**src/rtl/reg_wb_arbiter_if.sv**
```systemverilog
// Write-back bus between the two requesters, the arbiter and the register
// file write/read ports.
//
// Handshake: on a rising clock edge a request on port N is accepted when
// pN_valid && pN_ready are both high. pN_ready depends only on whether that
// port's FIFO is full, never on what happens in the same cycle. The requester
// may change valid/addr/data only after an edge. WE3/A3/WD3 are registered
// outputs. hz1/hz2 are combinational functions of A1/A2 and the pending writes.
interface reg_wb_arbiter_if #(
  parameter int ADDR_W = 5,
  parameter int DATA_W = 32
);
  logic              p0_valid;
  logic              p0_ready;
  logic [ADDR_W-1:0] p0_addr;
  logic [DATA_W-1:0] p0_data;
  logic              p1_valid;
  logic              p1_ready;
  logic [ADDR_W-1:0] p1_addr;
  logic [DATA_W-1:0] p1_data;
  logic              WE3;
  logic [ADDR_W-1:0] A3;
  logic [DATA_W-1:0] WD3;
  logic [ADDR_W-1:0] A1;
  logic [ADDR_W-1:0] A2;
  logic              hz1;
  logic              hz2;

  // Arbiter side
  modport slave (
    input  p0_valid, p0_addr, p0_data,
    input  p1_valid, p1_addr, p1_data,
    input  A1, A2,
    output p0_ready, p1_ready,
    output WE3, A3, WD3,
    output hz1, hz2
  );

  // Requester / register-file side
  modport master (
    output p0_valid, p0_addr, p0_data,
    output p1_valid, p1_addr, p1_data,
    output A1, A2,
    input  p0_ready, p1_ready,
    input  WE3, A3, WD3,
    input  hz1, hz2
  );
endinterface

```
**src/rtl/reg_wb_arbiter.sv**
```systemverilog
// reg_wb_arbiter: two write-back requesters (port 0 = ALU, port 1 = load)
// share the register file's single write port. Each port has a DEPTH-entry
// FIFO; heads drain through a round-robin arbiter, one write per cycle.
// Writes to register 0 are accepted and dropped. Read addresses A1/A2 are
// snooped and flagged when they hit any accepted-but-uncommitted write.
//
// Optional feature macro: WB_ARB_STATS_EN
//   defined   -> conflict_cnt counts cycles with both FIFOs non-empty
//                (saturating at 16'hFFFF)
//   undefined -> conflict_cnt is tied to zero
module reg_wb_arbiter #(
  parameter int DEPTH  = 2,
  parameter int ADDR_W = 5,
  parameter int DATA_W = 32
) (
  input  logic                clk,
  input  logic                reset,
  reg_wb_arbiter_if.slave     bus,
  output logic                idle,
  output logic [15:0]         conflict_cnt
);

  localparam int PTR_W = (DEPTH > 1) ? $clog2(DEPTH) : 1;
  localparam int CNT_W = PTR_W + 1;

  // FIFO storage and bookkeeping, index [port][entry]
  logic [ADDR_W-1:0] addr_q [2][DEPTH];
  logic [ADDR_W-1:0] addr_d [2][DEPTH];
  logic [DATA_W-1:0] data_q [2][DEPTH];
  logic [DATA_W-1:0] data_d [2][DEPTH];
  logic [DEPTH-1:0]  vld_q [2];
  logic [DEPTH-1:0]  vld_d [2];
  logic [PTR_W-1:0]  wr_ptr_q [2];
  logic [PTR_W-1:0]  wr_ptr_d [2];
  logic [PTR_W-1:0]  rd_ptr_q [2];
  logic [PTR_W-1:0]  rd_ptr_d [2];
  logic [CNT_W-1:0]  cnt_q [2];
  logic [CNT_W-1:0]  cnt_d [2];

  // Registered write port and arbitration history (1 = port 1 granted last)
  logic              we3_q, we3_d;
  logic [ADDR_W-1:0] a3_q, a3_d;
  logic [DATA_W-1:0] wd3_q, wd3_d;
  logic              last_grant_q, last_grant_d;

  logic              in_valid [2];
  logic [ADDR_W-1:0] in_addr [2];
  logic [DATA_W-1:0] in_data [2];
  logic [1:0]        ne;
  logic [1:0]        full;
  logic [1:0]        push;
  logic [1:0]        grant;
  logic              hz1, hz2;

  // Port view as arrays so both FIFOs share one description
  always_comb begin
    in_valid[0] = bus.p0_valid;
    in_addr[0]  = bus.p0_addr;
    in_data[0]  = bus.p0_data;
    in_valid[1] = bus.p1_valid;
    in_addr[1]  = bus.p1_addr;
    in_data[1]  = bus.p1_data;
  end

  // Status, push qualification (register 0 dropped) and round-robin grant
  always_comb begin
    for (int p = 0; p < 2; p++) begin
      ne[p]   = (cnt_q[p] != '0);
      full[p] = (cnt_q[p] == CNT_W'(DEPTH));
      push[p] = in_valid[p] && !full[p] && (in_addr[p] != '0);
    end
    grant[0] = ne[0] && (!ne[1] || last_grant_q);
    grant[1] = ne[1] && (!ne[0] || !last_grant_q);
  end

  // Next state: FIFO push/pop, write-port load, grant history
  always_comb begin
    addr_d       = addr_q;
    data_d       = data_q;
    vld_d        = vld_q;
    wr_ptr_d     = wr_ptr_q;
    rd_ptr_d     = rd_ptr_q;
    cnt_d        = cnt_q;
    we3_d        = 1'b0;
    a3_d         = a3_q;
    wd3_d        = wd3_q;
    last_grant_d = last_grant_q;
    for (int p = 0; p < 2; p++) begin
      // A pop clears the head; a push never targets the head unless empty,
      // in which case no pop happens, so the order of these two is safe.
      if (grant[p]) begin
        vld_d[p][rd_ptr_q[p]] = 1'b0;
        rd_ptr_d[p]           = rd_ptr_q[p] + PTR_W'(1);
        we3_d                 = 1'b1;
        a3_d                  = addr_q[p][rd_ptr_q[p]];
        wd3_d                 = data_q[p][rd_ptr_q[p]];
        last_grant_d          = (p == 1);
      end
      if (push[p]) begin
        addr_d[p][wr_ptr_q[p]] = in_addr[p];
        data_d[p][wr_ptr_q[p]] = in_data[p];
        vld_d[p][wr_ptr_q[p]]  = 1'b1;
        wr_ptr_d[p]            = wr_ptr_q[p] + PTR_W'(1);
      end
      cnt_d[p] = cnt_q[p] + CNT_W'(push[p]) - CNT_W'(grant[p]);
    end
  end

  // State registers; reset discards all pending writes at once
  always_ff @(posedge clk or posedge reset) begin
    if (reset) begin
      for (int p = 0; p < 2; p++) begin
        for (int i = 0; i < DEPTH; i++) begin
          addr_q[p][i] <= '0;
          data_q[p][i] <= '0;
        end
        vld_q[p]    <= '0;
        wr_ptr_q[p] <= '0;
        rd_ptr_q[p] <= '0;
        cnt_q[p]    <= '0;
      end
      we3_q        <= 1'b0;
      a3_q         <= '0;
      wd3_q        <= '0;
      last_grant_q <= 1'b1;
    end else begin
      addr_q       <= addr_d;
      data_q       <= data_d;
      vld_q        <= vld_d;
      wr_ptr_q     <= wr_ptr_d;
      rd_ptr_q     <= rd_ptr_d;
      cnt_q        <= cnt_d;
      we3_q        <= we3_d;
      a3_q         <= a3_d;
      wd3_q        <= wd3_d;
      last_grant_q <= last_grant_d;
    end
  end

  // Read-after-write snoop against queued entries and the in-flight write
  always_comb begin
    hz1 = 1'b0;
    hz2 = 1'b0;
    if (bus.A1 != '0 && we3_q && a3_q == bus.A1) hz1 = 1'b1;
    if (bus.A2 != '0 && we3_q && a3_q == bus.A2) hz2 = 1'b1;
    for (int p = 0; p < 2; p++) begin
      for (int i = 0; i < DEPTH; i++) begin
        if (bus.A1 != '0 && vld_q[p][i] && addr_q[p][i] == bus.A1) hz1 = 1'b1;
        if (bus.A2 != '0 && vld_q[p][i] && addr_q[p][i] == bus.A2) hz2 = 1'b1;
      end
    end
  end

  assign bus.p0_ready = !full[0];
  assign bus.p1_ready = !full[1];
  assign bus.WE3      = we3_q;
  assign bus.A3       = a3_q;
  assign bus.WD3      = wd3_q;
  assign bus.hz1      = hz1;
  assign bus.hz2      = hz2;
  assign idle         = !ne[0] && !ne[1] && !we3_q;

`ifdef WB_ARB_STATS_EN
  logic [15:0] conflict_q, conflict_d;

  // Saturating count of cycles where both ports contend
  always_comb begin
    conflict_d = conflict_q;
    if (ne[0] && ne[1] && conflict_q != 16'hFFFF) conflict_d = conflict_q + 16'd1;
  end

  // Contention counter register
  always_ff @(posedge clk or posedge reset) begin
    if (reset) conflict_q <= '0;
    else       conflict_q <= conflict_d;
  end

  assign conflict_cnt = conflict_q;
`else
  assign conflict_cnt = '0;
`endif

endmodule
```
**src/flat_wrapper.sv**
```systemverilog
// flat-port wrapper written by rule: the top's interface ports become plain ports
module reg_wb_arbiter_flat 
#(
  parameter int DEPTH  = 2,
  parameter int ADDR_W = 5,
  parameter int DATA_W = 32
)
  (clk, reset, idle, conflict_cnt, bus_p0_valid, bus_p0_addr, bus_p0_data, bus_p1_valid, bus_p1_addr, bus_p1_data, bus_A1, bus_A2, bus_p0_ready, bus_p1_ready, bus_WE3, bus_A3, bus_WD3, bus_hz1, bus_hz2);
  reg_wb_arbiter_if #(.ADDR_W(ADDR_W), .DATA_W(DATA_W)) bus_i ();
  input  logic clk;
  input  logic reset;
  output logic idle;
  output logic [15:0] conflict_cnt;
  input wire logic [$bits(bus_i.p0_valid)-1:0] bus_p0_valid;
  input wire logic [$bits(bus_i.p0_addr)-1:0] bus_p0_addr;
  input wire logic [$bits(bus_i.p0_data)-1:0] bus_p0_data;
  input wire logic [$bits(bus_i.p1_valid)-1:0] bus_p1_valid;
  input wire logic [$bits(bus_i.p1_addr)-1:0] bus_p1_addr;
  input wire logic [$bits(bus_i.p1_data)-1:0] bus_p1_data;
  input wire logic [$bits(bus_i.A1)-1:0] bus_A1;
  input wire logic [$bits(bus_i.A2)-1:0] bus_A2;
  output wire logic [$bits(bus_i.p0_ready)-1:0] bus_p0_ready;
  output wire logic [$bits(bus_i.p1_ready)-1:0] bus_p1_ready;
  output wire logic [$bits(bus_i.WE3)-1:0] bus_WE3;
  output wire logic [$bits(bus_i.A3)-1:0] bus_A3;
  output wire logic [$bits(bus_i.WD3)-1:0] bus_WD3;
  output wire logic [$bits(bus_i.hz1)-1:0] bus_hz1;
  output wire logic [$bits(bus_i.hz2)-1:0] bus_hz2;
  assign bus_i.p0_valid = bus_p0_valid;
  assign bus_i.p0_addr = bus_p0_addr;
  assign bus_i.p0_data = bus_p0_data;
  assign bus_i.p1_valid = bus_p1_valid;
  assign bus_i.p1_addr = bus_p1_addr;
  assign bus_i.p1_data = bus_p1_data;
  assign bus_i.A1 = bus_A1;
  assign bus_i.A2 = bus_A2;
  assign bus_p0_ready = bus_i.p0_ready;
  assign bus_p1_ready = bus_i.p1_ready;
  assign bus_WE3 = bus_i.WE3;
  assign bus_A3 = bus_i.A3;
  assign bus_WD3 = bus_i.WD3;
  assign bus_hz1 = bus_i.hz1;
  assign bus_hz2 = bus_i.hz2;
  reg_wb_arbiter #(.DEPTH(DEPTH), .ADDR_W(ADDR_W), .DATA_W(DATA_W)) u_core (.clk(clk), .reset(reset), .bus(bus_i), .idle(idle), .conflict_cnt(conflict_cnt));
endmodule
```
**config.mk**
```make
export PLATFORM = ihp-sg13g2
export DESIGN_NAME = reg_wb_arbiter_flat
export DESIGN_NICKNAME = d
export VERILOG_FILES = /design/src/rtl/reg_wb_arbiter_if.sv /design/src/rtl/reg_wb_arbiter.sv /design/src/flat_wrapper.sv
export SDC_FILE = /design/constraint.sdc
export NUM_CORES = 1
export LEC_CHECK = 0
export ABC_AREA = 1
export BUFFER_PORTS_ARGS = -buffer_cell sg13g2_buf_1
export CELL_PAD_IN_SITES_DETAIL_PLACEMENT = 0
export CELL_PAD_IN_SITES_GLOBAL_PLACEMENT = 1
export CORE_ASPECT_RATIO = 2
export CORE_MARGIN = 24
export CORE_UTILIZATION = 46
export DETAILED_ROUTE_END_ITERATION = 10
export PLACE_DENSITY = 0.82
export SYNTH_ARGS = -nofsm -noshare
export SYNTH_HDL_FRONTEND = slang
export SYNTH_SLANG_ARGS = --single-unit
export TNS_END_PERCENT = 50
```
**constraint.sdc**
```tcl
create_clock -name clk -period 5.3 [get_ports clk]
set_input_delay 0.53 -clock clk [delete_from_list [all_inputs] [get_ports clk]]
set_output_delay 0.53 -clock clk [all_outputs]
set_load 0.02 [all_outputs]
```
==> flow_summary.ini, run 1 <==
[outcome]
outcome = finished with violations
violations = max-fanout violations

[logic_synthesis]
synth_cells = 1048
synth_comb_area_leader = simple AND/OR/NAND/NOR gates
synth_simple_gate_area_share_pct = 16.8
synth_compound_area_share_pct = 11.3
synth_top_area_cell = dfrbpq_1
synth_xor_area_share_pct = 3.23
syn_area_per_cell_um2 = 16.7
synth_top_area_share_pct = 55.6
syn_area_um2 = 17500
synthTopCellsByArea = dfrbpq_1 (56%), nand2_1 (11%), o21ai_1 (7.9%)
yosysWarningCount = 1
ys_ff_latch = 199
synth_seq_area_share_pct = 55.6
synth.mux.area_fraction_pct = 3.42
yosysUniqueCellTypes = 30

[route]
drtPass1Iterations = 4
drt-total-wl_um = 36400
avgViaCountPerCell = 5.96
post_drt_wl_per_cell_um = 28.7
drc = 0
num_vias = 7571
drt_iter0_drc = 443
ant_nets = 0

[clock_network]
clock_sinks = 199
cts_buffers = 49
cts.clk_slew.worst_paths_ns = 0.03
clk_latency_ns = 0.38
cts_max_level = 5
clock_path_buffers = 3
cts_root_buf = buf_8
hold_buffers = 0
cts-resized-gates = 0
cts_setup_buffers = 0
cts_tree = done

[critical_path]
required_ns = 4.77
critPathKind = primary input to output pin
path_cells = buf_1 -> inv_1 -> a21oi_1 -> nand2_1 -> nor3_1 -> nor2_1 -> nor2b_1 -> nor2b_1 -> buf_1
cp-end-kind = output pin
slowest_stage = buf_1
max_stage_delay_ns = 0.18
critPathLaunchType = primary input
crit_path_max_fanout = 7
arrival_ns = 1.45

[cells_and_area]
nets = 1354
drive_gt1_share_pct = 5.19
design_area_um2 = 19800
antenna_cells = 0
syn2layout_area_growth_pct = 12.8

[grt]
antenna_found_initial = 0
overflow = 0
grt_util_all_layers_pct = 8.09
grt_pass1_wl_um = 54700
grt_pass1_vias = 7639
grt_max_degree = 17

[hold_path]
hp-class = register to register

[run]
drv_cap = 0

[floorplanning]
die-area_um2 = 60300
initial_utilization_pct = 46.7
row_count = 72
taps = 0
core_area_um2 = 37500
die_h_um = 324
die-width_um = 186
ios = 147

[placement]
place_area_um2 = 18200
routabilityCongestion = 0.503
port_buffers = 130
hpwl_um = 29200

[pwr]
p_leak_nw = 1210
p_int_w = 0.00455
pwr-share-clk_pct = 21.7
p_comb_share_pct = 24.8
peakVddDrop_uv = 23400
netSwitchingFraction_pct = 27.1
power_w = 0.00624
p_seq_share_pct = 53.5
power.density_nw_per_um2 = 316
p_switching_w = 0.00169

[sta]
maxSlewHeadroom_pct = 87.8
period_share_pct = 37.4
finalMaxSlewViolations = 0
period_minus_slack_ns = 1.98
worst_slew_pin_slew_ns = 0.307
drv_fanout = 1
setup_viol = 0
fin_setup_tns_ns = 0
fmax_mhz = 505
finClkSkew_ns = 0.00901
hold_viol = 0
grt_setup_unrepaired = no
-- final timing paths --
check,from,end,slack [ns],depth (start not counted)
max in group asynchronous,reset,u_core.data_q[55],3.60,7
min in group asynchronous,reset,u_core.data_q[106],0.39,2
hold / removal,u_core.data_q[47],u_core.data_q[47],0.29,2
setup reg to reg,u_core.rd_ptr_q[1],u_core.bus.WD3[14],3.70,7
setup / recovery,bus_A2[2],bus_hz2,3.32,9
hold reg to reg,u_core.data_q[47],u_core.data_q[47],0.29,2
-- cell type report --
class	instances	area, um2
clock buffer	49	1500
clock inverter	7	38.1
fill	2139	17700
inverter	104	579
multi-input combinational	663	6090
sequential	199	9750
tie	16	116
timing repair buffer	233	1690
-- layout by cell type (no fill, tap or decap), drive strengths merged --
master and n:
nand3 48, nor3 7, nand2b 6, nor2 43, inv 111, mux2 33, a22oi 35, dfrbpq 199
o21ai 152, xor2 12, nand2 262, buf 282, and2 1, a21oi 25, nand4 1, tielo 16
or2 1, xnor2 27, nor2b 10
-- power groups by stage --
stage                     Clock, W  Combinational, W  Sequential (W)
final                      0.00135           0.00155         0.00334
after global routing       0.00142           0.00174         0.00340
after CTS                  0.00136           0.00156         0.00334
after detailed placement         0           0.00155         0.00336
after global placement           0           0.00152         0.00335
after floorplan                  0           0.00122         0.00334
-- cell usage after synthesis --
master and n:
inv_2 4, nand2_2 5, nor3_2 1, mux2_1 33, nand2_1 257, a22oi_1 35, nand2b_1 5, xnor2_1 27
dfrbpq_1 199, nand3_1 48, buf_2 16, nand2b_2 1, o21ai_1 152, nor2_2 4, inv_1 99, and2_1 1
inv_4 1, buf_1 27, a21oi_1 25, tielo 1, buf_16 1, nand4_1 1, buf_4 17, or2_1 1
nor3_1 6, nor2b_2 1, xor2_1 12, nor2b_1 9, nor2_1 39, buf_8 20
-- state kept, by name, indices dropped and copies added (netlist names) --
| name | count |
|---|---|
| u_core.bus.A3 | 5 |
| u_core.bus.WD3 | 32 |
| u_core.data_q | 128 |
| u_core.addr_q | 20 |
| u_core.vld_q | 4 |
| u_core.last_grant_q | 1 |
| u_core.cnt_q | 4 |
| u_core.rd_ptr_q | 2 |
| u_core.wr_ptr_q | 2 |
| u_core.bus.WE3 | 1 |
-- per-stage QoR --
stage          setup WS (ns)  hold WS (ns)  cells  utilization (%)
5_1_grt                 3.21         0.300   1271             52.7
4_1_cts                 3.33         0.290   1271             52.7
6_report                3.32         0.287   1271             52.7
2_1_floorplan           1.19         0.267   1063                -
3_3_place_gp            3.08         0.277   1215             48.6
3_5_place_dp            3.06         0.281   1215             48.6
-- logic make-up (layout without fill, tap and decap cells) --
| family | after synthesis | after routing |
|---|---|---|
| other | 1 | 16 |
| XOR/XNOR | 39 | 39 |
| buffers and inverters | 185 | 393 |
| flip-flops | 199 | 199 |
| AO/OA/AOI/OAI | 212 | 212 |
| multiplexers | 33 | 33 |
| AND/OR/NAND/NOR | 379 | 379 |
-- metal layers --
| metal | GRT usage [%] | wire length (um) |
|---|---|---|
| Metal4 | 0.210 | 1130 |
| Metal5 | 0 | 7 |
| Metal2 | 21.9 | 20600 |
| Metal3 | 11.3 | 14700 |
-- critical path, delay by kind of cell --
family	cells	cell delay, ns
buffers and inverters	3	0.46
AND/OR/NAND/NOR	5	0.36
AO/OA/AOI/OAI	1	0.10
No activity file was read; power rests on OpenSTA's default activity.
==> run 2: changes to the inputs <==
==> constraint.sdc (replaced) <==
create_clock -name clk -period 1.9 [get_ports clk]
set_input_delay 0.19 -clock clk [delete_from_list [all_inputs] [get_ports clk]]
set_output_delay 0.19 -clock clk [all_outputs]
set_load 0.02 [all_outputs]
==> flow_summary.ini, run 2 (synthesis results as in run 1) <==
[route]
drt-total-wl_um = 38000
drtPass1Iterations = 5
drc = 0
ant_nets = 0
drt_iter0_drc = 426
num_vias = 7852
avgViaCountPerCell = 5.91
post_drt_wl_per_cell_um = 28.6

[placement]
dp_cells = 1234
port_buffers = 130
pre_cts_slack_ns = 0.409
routabilityCongestion = 0.515
hpwl_um = 29900

[clock_network]
clock_sinks = 199
cts_tree = done
cts_setup_buffers = 0
cts-resized-gates = 0
cts_max_level = 5
cts_buffers = 49
hold_buffers = 38
clock_path_buffers = 3
cts.clk_slew.worst_paths_ns = 0.03
cts_root_buf = buf_8
clk_latency_ns = 0.38

[sta]
maxSlewHeadroom_pct = 85.4
period_minus_slack_ns = 1.67
drv_fanout = 1
finClkSkew_ns = 0.00888
period_share_pct = 87.7
finalMaxSlewViolations = 0
hold_viol = 0
fin_setup_tns_ns = 0
setup_slack_ns = 0.234
grt_setup_unrepaired = no
worst_slew_pin_slew_ns = 0.366
setup_viol = 0
fmax_mhz = 600

[cells_and_area]
syn2layout_area_growth_pct = 17.2
final_common_cell = nand2_1
top_register = u_core.data_q
final_cell_mix = nand2_1 (257), buf_1 (244), dfrbpq_1 (199)
fin_util_pct = 54.8
stdcell_count = 1328
antenna_cells = 0
nets = 1411
drive_gt1_share_pct = 5.65
largest_register_ffs = 128

[critical_path]
cp-end-kind = output pin
ff2ff_setup_slack_ns = 0.44
critPathLaunchType = register
r2r-end = u_core.bus.WD3[22]
arrival_ns = 1.48
ff2ff_path_depth = 9
required_ns = 1.71
crit_path_max_fanout = 8
critPathKind = register to output pin
r2r_start = u_core.cnt_q[3]
crit_start = u_core.cnt_q[3]

[grt]
grt_max_degree = 17
grt_pass1_wl_um = 57400
overflow = 0
grt_pass1_vias = 8039
grt_util_all_layers_pct = 8.49
antenna_found_initial = 0

[floorplanning]
die-area_um2 = 60300
initial_utilization_pct = 46.7
die-width_um = 186
die_h_um = 324
core_area_um2 = 37500
taps = 0
ios = 147
row_count = 72

[pwr]
power_w = 0.0176
p_leak_nw = 1180
peakVddDrop_uv = 29500
power.density_nw_per_um2 = 856

[outcome]
outcome = finished with violations
violations = max-fanout violations

[hold_path]
min_from = bus_p1_data[4]
hp-class = primary input to register
holdPathStages = 3
hold_end = u_core.data_q[36]

[run]
drv_cap = 0
==> run 2: cell types whose count changed in the layout (fill, tap and decap cells not counted) <==
cell,change
buf_2,+8
dlygate4sd3_1,+38
inv_4,+1
inv_1,-1
buf_1,+11
==> run 2: metrics by stage <==
step	area [um2]	hold WS, ns
after global routing	20500	0.00658
after CTS	20500	0.000262
after floorplan	17600	0.267
final	20500	0.0193
after global placement	18400	0.277
after detailed placement	18400	0.281
==> run 2: metal layers <==
layer | vias to the layer above | wire, um | global-route usage [%] | part of all wire (%)
Metal1 | 4076 | - | - | -
Metal2 | 3602 | 21400 | 22.6 | 56
Metal3 | 174 | 15300 | 12.1 | 40
Metal4 | 0 | 1290 | 0.267 | 3.4
Metal5 | - | 0 | 0 | 0
==> run 2: final cells by class <==
cell class	instances	area (um2)
Multi-Input combinational cell	663	6090
Fill cell	2102	17000
Clock inverter	7	38.1
Inverter	104	584
Tie cell	16	116
Sequential cell	199	9750
Clock buffer	49	1500
Timing Repair Buffer	290	2460
==> run 2: power by group <==
part,switching (W),total (W),internal [W]
registers,0.000811,0.00927,0.00846
clock network,0.00129,0.00380,0.00251
logic,0.00270,0.00451,0.00181
total,0.00481,0.0176,0.0128
==> run 2: worst max-delay path: stages (launching register included) <==
cell and delay [ns]:
dfrbpq_1 0.20, nor2_2 0.13, inv_1 0.06, nor3_2 0.30
inv_1 0.19, nor2_1 0.09, buf_1 0.14
==> run 2: worst max path at each step <==
| stage | end | slack [ns] | depth (start not counted) |
|---|---|---|---|
| 6_report | idle | 0.23 | 6 |
| 4_1_cts | idle | 0.19 | 6 |
| 3_3_place_gp | u_core.data_q[38] | 0.39 | 10 |
| 5_1_grt | idle | 0.07 | 6 |
| 2_1_floorplan | u_core.addr_q[0] | 0.63 | 1 |
| 3_5_place_dp | u_core.data_q[42] | 0.41 | 10 |
==> run 3: changes to the inputs <==
--- a/config.mk
+++ b/config.mk
@@ -14,6 +14,7 @@
 export CORE_UTILIZATION = 46
 export DETAILED_ROUTE_END_ITERATION = 10
 export PLACE_DENSITY = 0.82
+export RECOVER_POWER = 25
 export SYNTH_ARGS = -nofsm -noshare
 export SYNTH_HDL_FRONTEND = slang
 export SYNTH_SLANG_ARGS = --single-unit
==> flow_summary.ini, run 3 (synthesis results as in run 1) <==
[sta]
fmax_mhz = 601
whs_ns = 0.0230
finalMaxSlewViolations = 0
finClkSkew_ns = 0.00985
setup_slack_ns = 0.235
setup_viol = 0
hold_viol = 0
maxSlewHeadroom_pct = 85.4
fin_setup_tns_ns = 0
period_share_pct = 87.6
drv_fanout = 1
grt_setup_unrepaired = no
worst_slew_pin_slew_ns = 0.367
period_minus_slack_ns = 1.66

[critical_path]
crit_path_max_fanout = 8
cp-end-kind = output pin
critPathLaunchType = register
r2r_start = u_core.cnt_q[3]
path_cells = nor2_2 -> inv_1 -> nor3_2 -> inv_1 -> nor2_1 -> buf_1
critPathKind = register to output pin
slowest_stage = nor3_2
crit_top_cell = inv_1
arrival_ns = 1.47
r2r-end = u_core.bus.WD3[22]
ff2ff_path_depth = 9
ff2ff_setup_slack_ns = 0.45
max_stage_delay_ns = 0.30
required_ns = 1.71

[route]
drc = 0
drt_iter0_drc = 414
drt-total-wl_um = 38000
route.metal3.wl_um = 15300
drtPass1Iterations = 5
metal4_length_um = 1250
post_drt_wl_per_cell_um = 28.6
num_vias = 7853
ant_nets = 0
avgViaCountPerCell = 5.91
wl_metal2_um = 21400

[hold_path]
hold_end = u_core.data_q[36]
holdPathStages = 3
hp-class = primary input to register
min_from = bus_p1_data[4]

[clock_network]
cts_root_buf = buf_8
cts.clk_slew.worst_paths_ns = 0.03
cts_max_level = 5
cts_tree = done
cts_setup_buffers = 0
cts_buffers = 49
clock_path_buffers = 3
clock_sinks = 199
clk_latency_ns = 0.38

[placement]
pre_cts_slack_ns = 0.409
dp_cells = 1234
hpwl_um = 29900
port_buffers = 130
routabilityCongestion = 0.515

[floorplanning]
die-area_um2 = 60300
core_area_um2 = 37500
row_count = 72
taps = 0
initial_utilization_pct = 46.7
die_h_um = 324
ios = 147
die-width_um = 186

[run]
drv_cap = 0

[cells_and_area]
num-fill-cells = 2103
stdcell_count = 1328
nets = 1411
final_cell_mix = nand2_1 (257), buf_1 (245), dfrbpq_1 (199)
largest_register_ffs = 128
antenna_cells = 0
final_common_cell = nand2_1
syn2layout_area_growth_pct = 17.2
top_register = u_core.data_q
drive_gt1_share_pct = 5.50

[pwr]
power.density_nw_per_um2 = 856
peakVddDrop_uv = 29500
p_leak_nw = 1180

[grt]
grt_max_degree = 17
grt_pass1_vias = 8039
overflow = 0
antenna_found_initial = 0
grt_pass1_wl_um = 57400
grt_util_all_layers_pct = 8.49

[outcome]
violations = max-fanout violations
outcome = finished with violations
-- run 3: cell count changes in the layout (fill, tap and decap cells not counted) --
cell / previous run / this run
buf_1: 244 / 245
buf_2: 8 / 7
inv_1: 105 / 106
inv_4: 2 / 1
-- run 3: cell type report --
cell class | instances | area, um2 | area share [%]
Clock buffer | 49 | 1500 | 7.32
Clock inverter | 7 | 38.1 | 0.186
Inverter | 104 | 579 | 2.82
Multi-Input combinational cell | 663 | 6090 | 29.6
Sequential cell | 199 | 9750 | 47.5
Tie cell | 16 | 116 | 0.565
Timing Repair Buffer | 290 | 2460 | 12.0
-- run 3: layer usage --
layer | global-route usage (%) | share of wire [%]
Metal4 | 0.267 | 3.3
Metal2 | 22.6 | 56
Metal5 | 0 | 0
Metal3 | 12.1 | 40
-- run 3: worst max path at each step --
stage	start	depth (start not counted)	slack, ns	end
floorplan	reset	1	0.63	u_core.addr_q[0]
global placement	bus_p1_addr[2]	10	0.39	u_core.data_q[38]
detailed placement	bus_p1_addr[2]	10	0.41	u_core.data_q[42]
CTS	u_core.cnt_q[3]	6	0.19	idle
global route	u_core.cnt_q[3]	6	0.07	idle
finish	u_core.cnt_q[3]	6	0.24	idle
-- run 3: worst max-delay path: cells and delay by family, from the launching register on --
family        cells  cell delay [ns]
simple gates      3             0.52
flops             1             0.20
buf+inv           3             0.38
-- run 3: report_power, final --
group	total, W	internal, W	switching (W)
combinational	0.00451	0.00181	0.00270
sequential	0.00927	0.00846	0.000812
clock	0.00380	0.00251	0.00129
-- run 3: per-stage QoR --
stage	util, %	total power (W)	cell area [um2]
after floorplan	-	0.0126	17600
after global placement	49.0	0.0137	18400
after detailed placement	49.0	0.0138	18400
after CTS	54.8	0.0176	20500
after global routing	54.8	0.0185	20500
final	54.8	0.0176	20500
-- run 3: timing repair --
item | 4_1_cts | 5_1_grt
hold buffers | 38 | 0
hold endpoints to repair | 70 | 0
resized for setup | 0 | 0
setup endpoints to repair | 0 | 0
